[src/rtl/exc_sequencer.sv]
// rtl/exc_sequencer.sv - trap/eret sequencer: drain bus, flush pipeline, redirect PC
module exc_sequencer #(
    parameter logic [31:0] HANDLER_ADDR = 32'h0000_4180,
    parameter int unsigned FLUSH_CYCLES = 2
) (
    input  logic        clk,
    input  logic        reset,
    input  logic        int_req,
    input  logic        exc_req,
    input  logic        eret_m,
    input  logic [31:0] epc,
    input  logic        bus_busy,
    output logic        pipe_hold,
    output logic        flush,
    output logic        redirect_valid,
    output logic [31:0] redirect_pc,
    output logic        exl_clr,
    output logic [15:0] entry_cnt
);

    typedef enum logic [1:0] {
        S_IDLE,
        S_DRAIN,
        S_FLUSH,
        S_REDIRECT
    } state_t;

    typedef enum logic {
        K_TRAP,
        K_ERET
    } kind_t;

    localparam logic [3:0] FLUSH_LOAD = 4'(FLUSH_CYCLES - 1);

    state_t      state_q, state_d;
    kind_t       kind_q, kind_d;
    logic [31:0] tgt_q, tgt_d;
    logic [3:0]  cnt_q, cnt_d;
    logic [15:0] entry_cnt_q, entry_cnt_d;
    logic        trap;

    assign trap      = int_req | exc_req;
    assign entry_cnt = entry_cnt_q;

    always_ff @(posedge clk) begin
        if (reset) begin
            state_q     <= S_IDLE;
            kind_q      <= K_TRAP;
            tgt_q       <= 32'd0;
            cnt_q       <= 4'd0;
            entry_cnt_q <= 16'd0;
        end else begin
            state_q     <= state_d;
            kind_q      <= kind_d;
            tgt_q       <= tgt_d;
            cnt_q       <= cnt_d;
            entry_cnt_q <= entry_cnt_d;
        end
    end

    always_comb begin
        state_d        = state_q;
        kind_d         = kind_q;
        tgt_d          = tgt_q;
        cnt_d          = cnt_q;
        entry_cnt_d    = entry_cnt_q;
        pipe_hold      = 1'b0;
        flush          = 1'b0;
        redirect_valid = 1'b0;
        redirect_pc    = 32'd0;
        exl_clr        = 1'b0;

        case (state_q)
            S_IDLE: begin
                // A trap outranks a coincident eret; the eret is simply dropped.
                if (trap) begin
                    kind_d      = K_TRAP;
                    entry_cnt_d = entry_cnt_q + 16'd1;
                    state_d     = bus_busy ? S_DRAIN : S_FLUSH;
                    cnt_d       = FLUSH_LOAD;
                end else if (eret_m) begin
                    kind_d  = K_ERET;
                    tgt_d   = epc;
                    state_d = bus_busy ? S_DRAIN : S_FLUSH;
                    cnt_d   = FLUSH_LOAD;
                end
            end
            S_DRAIN: begin
                pipe_hold = 1'b1;
                if (!bus_busy) begin
                    state_d = S_FLUSH;
                    cnt_d   = FLUSH_LOAD;
                end
            end
            S_FLUSH: begin
                pipe_hold = 1'b1;
                flush     = 1'b1;
                if (cnt_q == 4'd0) begin
                    state_d = S_REDIRECT;
                end else begin
                    cnt_d = cnt_q - 4'd1;
                end
            end
            S_REDIRECT: begin
                pipe_hold      = 1'b1;
                redirect_valid = 1'b1;
                redirect_pc    = (kind_q == K_TRAP) ? HANDLER_ADDR : tgt_q;
                exl_clr        = (kind_q == K_ERET);
                state_d        = S_IDLE;
            end
            default: state_d = S_IDLE;
        endcase
    end

endmodule

[config.mk]
export PLATFORM = asap7
export DESIGN_NAME = exc_sequencer
export DESIGN_NICKNAME = d
export VERILOG_FILES = /design/src/rtl/exc_sequencer.sv
export SDC_FILE = /design/constraint.sdc
export NUM_CORES = 1
export LEC_CHECK = 0
export BUFFER_PORTS_ARGS = -buffer_cell BUFx4_ASAP7_75t_R
export CAP_MARGIN = 20
export CORE_AREA = 3 3 12.2 12.4
export CORNER = BC
export DETAILED_ROUTE_END_ITERATION = 12
export DIE_AREA = 0 0 15.2 15.4
export PLACE_DENSITY = 0.71
export SLEW_MARGIN = 20
export SYNTH_ARGS = -nofsm -noshare
export SYNTH_HDL_FRONTEND = slang
export SYNTH_SLANG_ARGS = --single-unit
[constraint.sdc]
# times in ps, capacitances in fF
create_clock -name clk -period 339 [get_ports clk]
set_clock_uncertainty 15 [all_clocks]
set_input_delay 33.9 -clock clk [delete_from_list [all_inputs] [get_ports clk]]
set_output_delay 33.9 -clock clk [all_outputs]
set_load 5 [all_outputs]
[asap7_excerpts/config.mk]
# Some lines of asap7/config.mk
# The design's config.mk overrides what is set with ?=.
export DONT_USE_CELLS          = *x1p*_ASAP7* *xp*_ASAP7*
export DONT_USE_CELLS          += SDF* ICG*
export PLACE_DENSITY ?= 0.60
export MIN_ROUTING_LAYER       ?= M2
export MIN_CLK_ROUTING_LAYER   ?= M4
export MAX_ROUTING_LAYER       ?= M7
[asap7_excerpts/tech.lef]
# Some lines of asap7/lef/asap7_tech_1x_201209.lef
LAYER M2
  TYPE ROUTING ;
  DIRECTION HORIZONTAL ;
  WIDTH 0.018 ;
  PITCH 0.045 0.036 ;
END M2
LAYER M3
  TYPE ROUTING ;
  DIRECTION VERTICAL ;
  PITCH 0.036 ;
  WIDTH 0.018 ;
END M3
LAYER M4
  TYPE ROUTING ;
  DIRECTION HORIZONTAL ;
  PITCH 0.048 ;
  WIDTH 0.024 ;
END M4
LAYER M5
  TYPE ROUTING ;
  DIRECTION VERTICAL ;
  PITCH 0.048 ;
  WIDTH 0.024 ;
END M5
LAYER M6
  TYPE ROUTING ;
  DIRECTION HORIZONTAL ;
  PITCH 0.064 ;
  WIDTH 0.032 ;
END M6
LAYER M7
  TYPE ROUTING ;
  DIRECTION VERTICAL ;
  PITCH 0.064 ;
  WIDTH 0.032 ;
  TYPE ROUTING ;
  DIRECTION VERTICAL ;
END M7
# Some lines of asap7/lef/asap7sc7p5t_28_R_1x_220121a.lef
SITE asap7sc7p5t
  CLASS CORE ;
  SIZE 0.054 BY 0.270 ;
END asap7sc7p5t
[asap7_excerpts/setRC.tcl]
# Some lines of asap7/setRC.tcl
# kohm/um and fF/um, for estimates until the routed wires are extracted.
set_layer_rc -layer M2 -resistance 4.62311E-02 -capacitance 1.84542E-01
set_layer_rc -layer M3 -resistance 3.63251E-02 -capacitance 1.53955E-01
set_layer_rc -layer M4 -resistance 2.03083E-02 -capacitance 1.89434E-01
set_layer_rc -layer M5 -resistance 1.93005E-02 -capacitance 1.71593E-01
set_layer_rc -layer M6 -resistance 1.18619E-02 -capacitance 1.76146E-01
set_layer_rc -layer M7 -resistance 1.25311E-02 -capacitance 1.47030E-01
set_wire_rc -signal -resistance 3.23151E-02 -capacitance 1.73323E-01
set_wire_rc -clock -resistance 5.13971E-02 -capacitance 1.44549E-01
[asap7_excerpts/cells.lib]
/* An excerpt, not the whole library; the values are those that the flow read. Cells: for some kinds
   of gate, the type with the most instances after synthesis of the first run. It also covers part
   of the worst setup path after layout of the first run. Delay tables are given for some arcs of
   that path. Further tables are examples, with their first few index points only. All files have
   the units and conditions of the first. Other cells, attributes and tables are omitted. */
/* asap7/lib/NLDM/asap7sc7p5t_INVBUF_RVT_FF_nldm_220122.lib.gz */
library (asap7sc7p5t_INVBUF_RVT_FF_nldm_211120) {
  delay_model : table_lookup;
  capacitive_load_unit (1,ff);
  leakage_power_unit : "1pW";
  time_unit : "1ps";
  voltage_unit : "1V";
  nom_temperature : 0;
  nom_voltage : 0.77;
  operating_conditions (PVT_0P77V_0C) {
    process : 1;
    temperature : 0;
    voltage : 0.77;
  }
  lu_table_template (delay_template_7x7_x1) {
    variable_1 : input_net_transition;
    variable_2 : total_output_net_capacitance;
  }
  cell (BUFx3_ASAP7_75t_R) {
    area : 0.08748;
    pin (Y) {
      direction : output;
      function : "A";
      max_capacitance : 92.16;
      timing () {
        related_pin : "A";
        timing_sense : positive_unate;
        timing_type : combinational;
        cell_fall (delay_template_7x7_x1) {
          index_1 ("5, 10, 20, 40, 80, 160, 320");
          index_2 ("1.44, 2.88, 5.76, 11.52, 23.04, 46.08, 92.16");
          values ( \
            "12.1753, 13.7857, 16.5021, 21.2998, 30.376, 48.2728, 83.9723", \
            "13.7892, 15.4008, 18.1104, 22.91, 31.9999, 49.9048, 85.5989", \
            "16.8735, 18.4813, 21.196, 26.0084, 35.091, 52.977, 88.6855", \
            "21.4569, 23.1935, 26.0286, 30.9357, 40.0614, 57.9568, 93.6266", \
            "27.9178, 29.7985, 32.795, 37.8172, 47.0131, 64.9496, 100.498", \
            "36.7644, 38.8452, 42.1467, 47.4446, 56.6964, 74.5096, 110.114", \
            "49.6091, 51.953, 55.6697, 61.3955, 71.0156, 88.8578, 124.479" \
          );
        }
      }
    }
    pin (A) {
      direction : input;
      capacitance : 0.693513;
    }
  }
}
/* asap7/lib/NLDM/asap7sc7p5t_OA_RVT_FF_nldm_211120.lib.gz */
library (asap7sc7p5t_OA_RVT_FF_nldm_211120) {
  cell (OA211x2_ASAP7_75t_R) {
    area : 0.11664;
    leakage_power () {
      value : 109.87;
    }
    pin (Y) {
      direction : output;
      function : "(A1 * B * C) + (A2 * B * C)";
      max_capacitance : 92.16;
    }
    pin (A1) {
      direction : input;
      capacitance : 0.541166;
    }
    pin (A2) {
      direction : input;
      capacitance : 0.570419;
    }
    pin (B) {
      direction : input;
      capacitance : 0.437017;
    }
    pin (C) {
      direction : input;
      capacitance : 0.447261;
    }
  }
}
/* asap7/lib/NLDM/asap7sc7p5t_SIMPLE_RVT_FF_nldm_211120.lib.gz */
library (asap7sc7p5t_SIMPLE_RVT_FF_nldm_250407) {
  cell (NAND2x1_ASAP7_75t_R) {
    area : 0.08748;
    cell_leakage_power : 73.0228;
    leakage_power () {
      value : 73.0228;
    }
    pin (Y) {
      direction : output;
      function : "(!A) + (!B)";
      max_capacitance : 46.08;
    }
    pin (A) {
      direction : input;
      capacitance : 1.07898;
    }
    pin (B) {
      direction : input;
      capacitance : 1.08055;
    }
  }
}
/* asap7/lib/NLDM/asap7sc7p5t_SEQ_RVT_FF_nldm_220123.lib */
library (asap7sc7p5t_SEQ_RVT_FF_nldm_220123) {
  lu_table_template (delay_template_7x7) {
    variable_1 : input_net_transition;
    variable_2 : total_output_net_capacitance;
  }
  power_lut_template (passive_power_template_7x1) {
    variable_1 : input_transition_time;
  }
  cell (DFFHQNx1_ASAP7_75t_R) {
    area : 0.2916;
    leakage_power () {
      value : 150.698;
    }
    pin (QN) {
      direction : output;
      function : "IQN";
      max_capacitance : 46.08;
      timing () {
        related_pin : "CLK";
        timing_sense : non_unate;
        timing_type : rising_edge;
        cell_fall (delay_template_7x7) {
          index_1 ("5, 10, 20, 40, 80, 160, 320");
          index_2 ("0.72, 1.44, 2.88, 5.76, 11.52, 23.04, 46.08");
          values ( \
            "32.221, 35.789, 41.5655, 50.4255, 65.2031, 92.4605, 145.878", \
            "33.746, 37.3171, 43.095, 51.954, 66.7169, 93.9906, 147.409", \
            "36.461, 40.0331, 45.8049, 54.6668, 69.46, 96.7046, 150.123", \
            "40.3932, 43.9543, 49.7248, 58.5865, 73.3693, 100.627, 154.045", \
            "45.564, 49.1282, 54.8955, 63.7651, 78.5317, 105.809, 159.231", \
            "52.3004, 55.8437, 61.6145, 70.4879, 85.2735, 112.537, 165.966", \
            "60.604, 64.1543, 69.9242, 78.7897, 93.5819, 120.861, 174.31" \
          );
        }
      }
    }
    pin (CLK) {
      direction : input;
      capacitance : 0.52201;
      internal_power () {
        when : "(!D * !QN)";
        fall_power (passive_power_template_7x1) {
          index_1 ("5, 10");
          values ( \
            "0.729938, 0.724046" \
          );
        }
      }
    }
    pin (D) {
      direction : input;
      capacitance : 0.62135;
    }
    ff (IQN,IQNN) {
      clocked_on : "CLK";
      next_state : "!D";
    }
  }
}
After elaboration in Yosys (flattened, before gate mapping)
Cells that the tools add are included.

word-level totals
  input port bits = 38
  word-level logic and storage cells = 45
  flip-flop bits (word level) = 55

operators by class
  equal/unequal tests = 7
  multiplexer cells = 19
  add/subtract/negate cells = 2
  reduce and logical (&&, ||, !) cells = 10
  bitwise logic cells = 2

operators by type and width
  cell                                                                    count
  32-bit 2-to-1 mux                                                       2
  16-bit by 1-bit adder with 16-bit output (second input constant)        1
  4-bit 2-to-1 mux                                                        4
  4-bit case mux with 3 select lines                                      1
  2-bit 2-to-1 mux                                                        5
  2-bit case mux with 4 select lines                                      1
  1-bit 2-to-1 mux                                                        6
  2-bit != test (second input constant)                                   3
  3-bit AND reduction                                                     2
  2-bit equality test (second input constant)                             2
  4-bit zero test                                                         1
  2-bit AND reduction                                                     2
  4-bit AND reduction                                                     1
  4-bit by 1-bit subtractor with 4-bit output (second input constant)     1
  3-bit != test (second input constant)                                   1
  3-bit nonzero test                                                      1
  3-bit OR reduction                                                      1
  2-bit by 1-bit equality test with 1-bit output (second input constant)  1
  2-bit zero test                                                         1
  2-bit nonzero test                                                      1
  1-bit NOT                                                               1
  1-bit OR                                                                1

Logic depth before layout (Yosys ltp)
Gate-level depths: netlist of the first run.

  depth in word-level cells = 4
  depth in mapped cells = 8
  gate-level depth less buffers = 5

Worst setup path before layout of the first run
Ideal clock, no wire load.

  kind = reg-to-reg
  start point = register state_q[0]
  end point = register entry_cnt_q[15], in the netlist entry_cnt[15]
  arrival = 189.2 ps
  path buffers = 3
  period minus slack after synthesis = 219.1 ps
  path slack = 119.9 ps
  stages on the path, launching flop included = 9
  required time = 309.1 ps
  cells stage by stage = DFFHQNx1 > BUFx6f > OA211x2 > BUFx6f > AND4x1 > BUFx6f > AND5x2 > XNOR2x1 > AND2x4

on the way
  word-level cells in the longest chain between the ends = 2

RTL lines
  element                               line  RTL
  start: declaration                    35    state_t state_q, state_d;
  start signal: assignment              53    state_q <= state_d;
  2-bit zero test                       73    case (state_q)
  2-bit AND reduction (no source line)  -
  end signal: assignment                57    entry_cnt_q <= entry_cnt_d;
  end: declaration                      39    logic [15:0] entry_cnt_q, entry_cnt_d;

No other way between the ends.
A chain may end at the register's enable or synchronous reset.

Worst setup path in the final report of the first run
  start point = register state_q[1]
  end point = output redirect_pc[22]

on the way
  word-level cells in the longest chain between the ends = 2

RTL lines
  element              line  RTL
  2-bit equality test  73
  32-bit 2-to-1 mux    73
  end: declaration     16    output logic [31:0] redirect_pc,

No other way between the ends.

Cells and area after synthesis of the first run, for the excerpt's cell types
cells by type
  cell              count  area of all instances (µm²)
  DFFHQNx1          55     16.038
  NAND2x1           39     3.412
  OA211x2           37     4.316
  BUFx3             4      0.350
  other types (23)  144    13.064
  total             279    37.179

Worst setup path after layout of the first run, arc by arc
Loads are pin plus wire capacitance. Wire resistance can move a delay away from a plain table lookup.

launch
  kind = reg-to-output
  launch clock arrival = 44.2 ps

arcs
  cell      pins       transitions   wire delay to the input (ps)  input transition (ps)  load capacitance (fF)  arc delay (ps)  arrival at the output (ps)
  DFFHQNx1  CLK to QN  rise to fall  0.0                           37.5                   8.64                   65.0            109.2
  OR3x1     B to Y     fall to fall  1.0                           54.6                   0.74                   28.1            138.3
  BUFx3     A to Y     fall to fall  0.0                           9.5                    37.19                  35.3            173.6
  NOR2x1    B to Y     fall to rise  12.5                          81.9                   0.76                   14.9            201.1
  BUFx4     A to Y     rise to rise  0.1                           20.1                   5.81                   24.7            225.9

end of the path
  arrival = 227.2 ps
  required time = 290.1 ps
  path slack = 62.9 ps

==> qor.yml, run 1 <==
power_and_ir_drop:
  swShare_pct: 25.9
  peakVddDrop_mv: 2.87
  intPower_uw: 373
  leakage_uw: 0.0315
  p_clk_share_pct: 29.1
  pwr_density_cell_mw_per_mm2: 10000
  combPwrFrac_pct: 16.9
  power_frac_seq_pct: 54.0
  p_switching_uw: 130
grt:
  grt_max_degree: 31
  grtUsagem3_pct: 7.45
  top_usage_layer: "M2"
  grt_usage_pct: 4.59
  use_m2_pct: 9.70
  grt_pass1_vias: 2606
  grt_pass1_wl_um: 1400
  overflow: 0
  use_m4_pct: 3.31
sta:
  fin_hold_ws_ps: 4.93
  tightest_slew_ps: 96.7
  fin_crit_sh_pct: 81.4
  min_period_ps: 276
  fmax_ghz: 3.62
  max_slew_margin_pct: 69.8
  setup_viol: 0
  rsz0062_at_grt: "false"
  hold_violations: 0
  setup_tns_ps: 0
  drv_slew: 0
placed_design:
  io_buffers: 89
  postPlaceCellArea_um2: 46.8
  gp_congestion: 0.520
  place_hpwl_um: 702
setup_path:
  r2r_end: "tgt_q[6]"
  crit_path_start_kind: "flop"
  worstPathRequired_ps: 290
  arrival_ps: 227
  r2r_setup_slack_ps: 75
  crit_path_end_kind: "output port"
  reg2reg_depth: 6
  crit_path_cell_trace: "OR3x1 -> BUFx3 -> NOR2x1 -> BUFx4"
  cpMaxStageDelayCell: "DFFHQNx1"
  crit_path_max_incr_delay_ps: 65
  worstReg2RegStart: "state_q[1]"
  worstSetupPathType: "reg2out"
  path_max_fanout: 30
yosys:
  yosysUniqueCellTypes: 27
  ys_async_sr_fraction_pct: 0
  synthCells: 279
  syn_area_um2: 37.2
  synth.most_common_cell: "DFFHQNx1"
  ys_ff_latch: 55
  yosysSeqAreaShare_pct: 43.1
  ys.flop_type: "DFFHQNx1"
  synth_top_cell_area_share_pct: 43.1
  synth.net_count: 317
  yosysWarnings: 1
  ys_top_cells_by_area: "DFFHQNx1 (43%), OA211x2 (12%), NAND2x1 (9.2%)"
  netlist_top_cells_count: "DFFHQNx1 (55), NAND2x1 (39), OA211x2 (37)"
  yosysTopAreaCell: "DFFHQNx1"
  synth_area_per_cell_um2: 0.133
detailed_routing:
  m2_length_um: 336
  via_per_inst: 6.11
  drtAntennaViolNets: 0
  drt_iter0_drc: 75
  m4_length_um: 147
  drt-wirelength-per-cell_um: 2.00
  routed_wl_um: 922
  drtPass1Iterations: 3
  route.m3.wl_um: 364
  via_count: 2810
  drc: 0
cells_and_area:
  drive_gt1_share_pct: 49.5
  layout.nets: 431
  final_area_um2: 50.2
  antenna_cells: 0
  syn_to_final_growth_pct: 35.1
  final_core_util_pct: 61.8
  nFillCells: 438
  regArea_um2: 16.0
  multiInputGateArea_um2: 18.2
floorplan:
  die_w_um: 15.2
  io_pins: 90
  die_y_um: 15.4
  start_util_pct: 45.7
  core_um2: 81.3
  rows: 33
  die-area_um2: 234
clocking:
  ctsResizeCount: 0
  cts-hold-fix-buffers: 34
  cts_setup_buffers: 0
  path_clk_slew_ps: 38
  htreeDepth: 2
  cts_tree: "done"
  numCtsBuffers: 5
  ctsRootBufferMaster: "BUFx2"
  cts_sinks: 55
  clock_latency_ps: 44
  cts_max_path_buffers: 2
min_path:
  holdPathStages: 3
  hold_start: "bus_busy"
  hold_path_class: "in2reg"
  whs_endpoint: "state_q[0]"
job:
  cap_violations: 0
outcome:
  status: "finished, final reports clean"
-- logic make-up (layout without fill, tap and decap cells) --
kind of cell,Yosys count,in the layout,synth area share (%)
AOI/OAI and AO/OA,55,55,17.3
and+or+nand+nor,114,114,28.5
DFF,55,55,43.1
xor gates and xnor gates,7,7,3.06
buffers and inverters,48,163,7.96
-- worst max path at each step --
stage | start | end | slack, ps | cells past startpoint
after floorplan | state_q[0] | entry_cnt[15] | 120 | 8
after global placement | state_q[1] | tgt_q[2] | 89 | 6
after detailed placement | state_q[1] | tgt_q[29] | 85 | 6
after CTS | state_q[1] | redirect_pc[19] | 68 | 4
after global routing | state_q[1] | redirect_pc[25] | 54 | 4
final | state_q[1] | redirect_pc[22] | 63 | 4
-- sequential cells by signal, summed over array words and instances (netlist names) --
register and count:
entry_cnt 16, cnt_q 4, state_q 2, tgt_q 32
kind_q 1
-- area by class of cell --
| class | count | area share, % |
|---|---|---|
| clock buffers | 7 | 1.65 |
| clock inverters | 1 | 0.232 |
| inverters | 28 | 2.44 |
| multi-input cells | 176 | 36.2 |
| flip-flops and latches | 55 | 31.9 |
| well taps | 66 | 3.83 |
| repair buffers | 127 | 23.7 |
-- critical path, delay by kind of cell (launching register included) --
family | cells | cell delay, ps
simple gates | 2 | 43
buf+inv | 2 | 60
flops | 1 | 65
-- layer usage --
metal / up-vias / part of all wire [%]
M2: 1433 / 36
M1: 1151 / -
M6: 0 / 0
M7: - / 0
M5: 0 / 7.8
M4: 51 / 16
M3: 175 / 39
-- power groups by stage --
stage	logic [uW]	registers [uW]	clock network (uW)
global route	89.3	273	155
CTS	85.8	272	149
floorplan	57.5	278	0
global placement	76.0	281	0
finish	85.1	272	147
detailed placement	76.4	281	0
-- layout by cell type (no fill, tap or decap), types with 2 or more instances in the layout --
master and count:
AND3x1 13, OA21x2 5, NAND2x1 39, BUFx4 89, AOI211x1 3, BUFx3 4
XNOR2x2 6, AO21x1 4, NOR2x1 36, AND2x2 7, OR4x1 3, BUFx2 39
BUFx12 2, OA211x2 37, DFFHQNx1 55, OR3x1 6, INVx1 28, AND4x1 4
OAI21x1 3
-- metrics by stage --
| stage | setup slack (ps) | total power [uW] | instances |
|---|---|---|---|
| 3_3_place_gp | 88.7 | 357 | 418 |
| 3_5_place_dp | 85.2 | 357 | 418 |
| 6_report | 62.9 | 503 | 460 |
| 5_1_grt | 54.0 | 517 | 460 |
| 4_1_cts | 68.2 | 507 | 460 |
| 2_1_floorplan | 120 | 335 | 279 |
(Power assumes the default switching activity.)
==> run 2: changes to the inputs <==
Clock period 339 ps to 290 ps, I/O delays scaled along.
==> run 2 against run 1 <==
- sequential power increased by 16%
- power increased by 21%
- cell count increased by 0.43%
- sequential cell count unchanged
- wire length decreased by 0.43%
- combinational power increased by 22%
- first-iteration DRC count increased by 29%
- worst hold slack got worse by 1.1 ps
- largest power group unchanged
- critical path type unchanged
- clock-buffer cell count increased by 1
- register-to-register slack got worse by 23 ps
- worst setup slack got worse by 39 ps
==> qor.yml, run 2 (same netlist as run 1, synthesis figures left out) <==
detailed_routing:
  drt_iter0_drc: 97  # was 75
  drtPass1Iterations: 2  # was 3
  drc: 0  # unchanged
  routed_wl_um: 918  # was 922 um
  drtAntennaViolNets: 0  # unchanged
  via_count: 2796  # was 2810
  drt-wirelength-per-cell_um: 1.99  # was 2.00 um
  via_per_inst: 6.05  # was 6.11
setup_path:
  worstReg2RegStart: "state_q[1]"  # unchanged
  worstPathRequired_ps: 246  # was 290 ps
  crit_path_start_kind: "flop"  # unchanged
  path_buf_inv: 4  # was 2
  crit_start: "state_q[1]"  # unchanged
  crit_path_cell_trace: "BUFx3 -> OR3x1 -> BUFx3 -> INVx1 -> BUFx4"  # was OR3x1 -> BUFx3 -> NOR2x1 -> BUFx4
  worstSetupPathType: "reg2out"  # unchanged
  crit_path_max_incr_delay_ps: 42  # was 65 ps
  arrival_ps: 222  # was 227 ps
  cpMaxStageDelayCell: "DFFHQNx1"  # unchanged
  crit_path_end_kind: "output port"  # unchanged
  critPathTopFamily: "buffers and inverters"  # was flip-flops
  path_max_fanout: 30  # unchanged
  worst_path_most_repeated_cell: "BUFx3"
sta:
  drv_slew: 0  # unchanged
  setup_viol: 0  # unchanged
  fmax_ghz: 3.75
  max_slew_margin_pct: 65.8  # was 69.8%
  fin_ws_ps: 23.6  # was 62.9 ps
  hold_violations: 0  # unchanged
  setup_tns_ps: 0  # unchanged
  fin_crit_sh_pct: 91.9
  tightest_slew_ps: 110  # was 96.7 ps
  min_period_ps: 266
  rsz0062_at_grt: "false"  # unchanged
job:
  cap_violations: 0  # unchanged
floorplan:
  die_y_um: 15.4  # unchanged
  die_w_um: 15.2  # unchanged
  die-area_um2: 234  # unchanged
  start_util_pct: 45.7  # unchanged
  rows: 33  # unchanged
  io_pins: 90  # unchanged
  core_um2: 81.3  # unchanged
cells_and_area:
  layout_common_cells: "BUFx4 (89), DFFHQNx1 (55), BUFx2 (41)"  # was BUFx4 (89), DFFHQNx1 (55), NAND2x1 (39), BUFx2 (39), OA211x2 (37)
  drive_gt1_share_pct: 49.7  # was 49.5%
  syn_to_final_growth_pct: 36.2  # was 35.1%
  largest_reg_flops: 32  # unchanged
  layout.nets: 433  # was 431
  final_area_um2: 50.6  # was 50.2 um^2
  final_core_util_pct: 62.3  # was 61.8%
  antenna_cells: 0  # unchanged
  top_register: "tgt_q"  # unchanged
  nFillCells: 439  # was 438
  final_common_cell: "BUFx4"  # unchanged
clocking:
  cts_sinks: 55  # unchanged
  ctsRootBufferMaster: "BUFx2"  # unchanged
  numCtsBuffers: 5  # unchanged
  path_clk_slew_ps: 37  # was 38 ps
  cts-hold-fix-buffers: 34  # unchanged
  cts_max_path_buffers: 2  # unchanged
  clock_latency_ps: 43  # was 44 ps
  ctsResizeCount: 0  # unchanged
  htreeDepth: 2  # unchanged
  cts_setup_buffers: 0  # unchanged
  cts_tree: "done"  # unchanged
grt:
  overflow: 0  # unchanged
  grt_pass1_vias: 2657  # was 2606
  grt_pass1_wl_um: 1400  # about the same
  grt_max_degree: 65  # was 31
  grt_usage_pct: 4.61  # was 4.59%
placed_design:
  postPlaceCellArea_um2: 47.0  # was 46.8 um^2
  gp_congestion: 0.520  # about the same
  place_hpwl_um: 698  # was 702 um
  dp_slack_ps: 69.0  # was 85.2 ps
  io_buffers: 89  # unchanged
min_path:
  hold_path_class: "in2reg"  # unchanged
  hold_start: "epc[19]"  # was bus_busy
outcome:
  status: "finished, final reports clean"  # unchanged
power_and_ir_drop:
  peakVddDrop_mv: 4.85  # was 2.87 mV
  pwr_density_cell_mw_per_mm2: 12000  # was 10000 mW/mm^2
  leakage_uw: 0.0319  # was 0.0315 uW
-- run 2: final timing paths --
kind,endpoint,slack [ps],depth (start not counted)
hold reg to reg,cnt_q[3],27,1
hold / removal,tgt_q[19],4,3
setup / recovery,exl_clr,24,5
setup reg to reg,tgt_q[25],52,7
-- run 2: worst min-delay path, delay by kind of cell --
family,cells,cell delay [ps]
AO/OA/AOI/OAI,1,21
buffers and inverters,2,27
-- run 2: per-layer routing --
layer,wire length [um],up-vias,GRT usage [%]
M5,70,0,2.16
M7,0,-,0
M3,361,142,7.70
M4,137,49,3.58
M1,-,1156,-
M2,348,1449,9.48
M6,0,0,0
-- run 2: metrics by stage --
stage,hold slack [ps],power [uW],cells
after detailed placement,25.4,419,419
after global routing,1.13,625,462
after global placement,25.2,419,419
after CTS,0.0263,612,461
after floorplan,9.26,392,279
final,3.84,609,462
-- run 2: power by group --
group	internal, uW	switching [uW]	leakage (uW)
Sequential	303	11.5	0.00901
Combinational	59.2	44.7	0.0220
Clock	97.8	92.7	0.000946
Total	460	149	0.0319
-- run 2: final cells by class --
type / instances / area (um^2) / share of cell area [%]
tap: 66 / 1.92 / 3.80
clock buffer: 8 / 1.11 / 2.19
inverter: 28 / 1.22 / 2.42
multi-input combinational: 176 / 18.2 / 35.9
timing repair buffer: 129 / 12.1 / 24.0
sequential: 55 / 16.0 / 31.7
==> run 3: changes to the inputs <==
Settings changed: RECOVER_POWER set to 100, SKIP_LAST_GASP set to 1.
==> run 3 against run 2 <==
- critical path depth did not move
- final area fell by 0.78%
- register-to-register slack got worse by 22 ps
- utilization fell by 0.48 points
- largest power group unchanged
- sequential share of layout area rose by 0.25 points
- combinational power barely moved
- cell count did not move
==> qor.yml, run 3 (same netlist as run 1, synthesis figures left out) <==
outcome:
  status: "finished, final reports clean"  # unchanged
clocking:
  htreeDepth: 2  # unchanged
  cts_sinks: 55  # unchanged
  cts_max_path_buffers: 2  # unchanged
  ctsRootBufferMaster: "BUFx2"  # unchanged
  cts_tree: "done"  # unchanged
  ctsResizeCount: 0  # unchanged
  path_clk_slew_ps: 37  # about the same
  numCtsBuffers: 5  # unchanged
  cts_setup_buffers: 0  # unchanged
  clock_latency_ps: 43  # about the same
cells_and_area:
  largest_reg_flops: 32  # unchanged
  nFillCells: 444  # was 439
  antenna_cells: 0  # unchanged
  regArea_um2: 16.0  # unchanged
  top_register: "tgt_q"  # unchanged
  final_common_cell: "BUFx4"  # unchanged
  multiInputGateArea_um2: 17.9  # was 18.2 um^2
  syn_to_final_growth_pct: 35.1  # was 36.2%
  layout_common_cells: "BUFx4 (89), DFFHQNx1 (55), BUFx2 (43)"  # was BUFx4 (89), DFFHQNx1 (55), BUFx2 (41)
  drive_gt1_share_pct: 49.2  # was 49.7%
  layout.nets: 433  # unchanged
power_and_ir_drop:
  pwr_density_cell_mw_per_mm2: 12100  # was 12000 mW/mm^2
  peakVddDrop_mv: 4.86  # was 4.85 mV
  leakage_uw: 0.0316  # was 0.0319 uW
grt:
  grt_pass1_vias: 2657  # unchanged
  overflow: 0  # unchanged
  grt_pass1_wl_um: 1400  # unchanged
  grt_max_degree: 65  # unchanged
  grt_usage_pct: 4.61  # unchanged
detailed_routing:
  drt_iter0_drc: 77  # was 97
  route.m3.wl_um: 363  # was 361 um
  m2_length_um: 346  # was 348 um
  drt-wirelength-per-cell_um: 1.99  # about the same
  drc: 0  # unchanged
  drtPass1Iterations: 2  # unchanged
  via_count: 2793  # was 2796
  via_per_inst: 6.05  # about the same
  routed_wl_um: 919  # was 918 um
  m4_length_um: 139  # was 137 um
  drtAntennaViolNets: 0  # unchanged
setup_path:
  r2r_setup_slack_ps: 30  # was 52 ps
  arrival_ps: 226  # was 222 ps
  reg2reg_depth: 7  # unchanged
  path_max_fanout: 30  # unchanged
  worstSetupPathType: "reg2out"  # unchanged
  crit_path_end_kind: "output port"  # unchanged
  worstPathRequired_ps: 246  # about the same
  crit_path_start_kind: "flop"  # unchanged
min_path:
  holdPathStages: 3  # unchanged
  hold_path_class: "in2reg"  # unchanged
floorplan:
  io_pins: 90  # unchanged
  rows: 33  # unchanged
  core_um2: 81.3  # unchanged
  die_w_um: 15.2  # unchanged
  start_util_pct: 45.7  # unchanged
  die_y_um: 15.4  # unchanged
  die-area_um2: 234  # unchanged
sta:
  setup_viol: 0  # unchanged
  drv_slew: 0  # unchanged
  min_period_ps: 270  # was 266 ps
  setup_tns_ps: 0  # unchanged
  max_slew_margin_pct: 53.2  # was 65.8%
  fin_hold_ws_ps: 3.84  # about the same
  tightest_slew_ps: 150  # was 110 ps
  fmax_ghz: 3.70  # was 3.75 GHz
  fin_crit_sh_pct: 93.2  # was 91.9%
  rsz0062_at_grt: "false"  # unchanged
  hold_violations: 0  # unchanged
placed_design:
  gp_congestion: 0.520  # unchanged
  place_hpwl_um: 698  # unchanged
  io_buffers: 89  # unchanged
job:
  cap_violations: 0  # unchanged
==> run 3: layer usage <==
metal | vias up | share of wire (%) | track usage (%)
M7 | - | 0 | 0
M6 | 0 | 0 | 0
M5 | 0 | 7.6 | 2.16
M4 | 49 | 15 | 3.58
M3 | 146 | 39 | 7.70
M2 | 1441 | 38 | 9.48
M1 | 1157 | - | -
==> run 3: path summary, 6_finish.rpt <==
kind,end,from
max,exl_clr,state_q[1]
min,tgt_q[19],epc[19]
max reg2reg,tgt_q[25],state_q[1]
min reg2reg,cnt_q[3],cnt_q[3]
==> run 3: layout make-up <==
type	instances	area share, %
Sequential cell	55	31.9
Tap cell	66	3.83
Clock buffer	8	2.21
Multi-Input combinational cell	176	35.6
Inverter	28	2.44
Timing Repair Buffer	129	24.0
==> run 3: power by group <==
part	internal (uW)	switching, uW	leakage, uW
sequential	303	11.5	0.00901
combinational	59.2	44.1	0.0216
clock	97.8	92.9	0.000946
==> run 3: critical path: stages, from the launching register on <==
cell and delay, ps:
DFFHQNx1 42, BUFx2 26, OR3x1 23, BUFx3 31
INVx1 16, BUFx4 25
==> run 3: stage by stage <==
| step | total power [uW] | instances | util, % | cell area (um^2) | setup WS [ps] |
|---|---|---|---|---|---|
| after floorplan | 392 | 279 | - | 37.2 | 70.9 |
| after global placement | 419 | 419 | 57.8 | 47.0 | 70.9 |
| after detailed placement | 419 | 419 | 57.8 | 47.0 | 69.0 |
| after CTS | 612 | 461 | 62.2 | 50.5 | 31.4 |
| after global routing | 625 | 462 | 61.8 | 50.2 | 12.8 |
| final | 609 | 462 | 61.8 | 50.2 | 19.7 |
==> run 3: what timing repair did <==
item                       4_1_cts  5_1_grt
hold endpoints to repair        35        1
setup endpoints to repair        0        0
hold buffers                    34        1
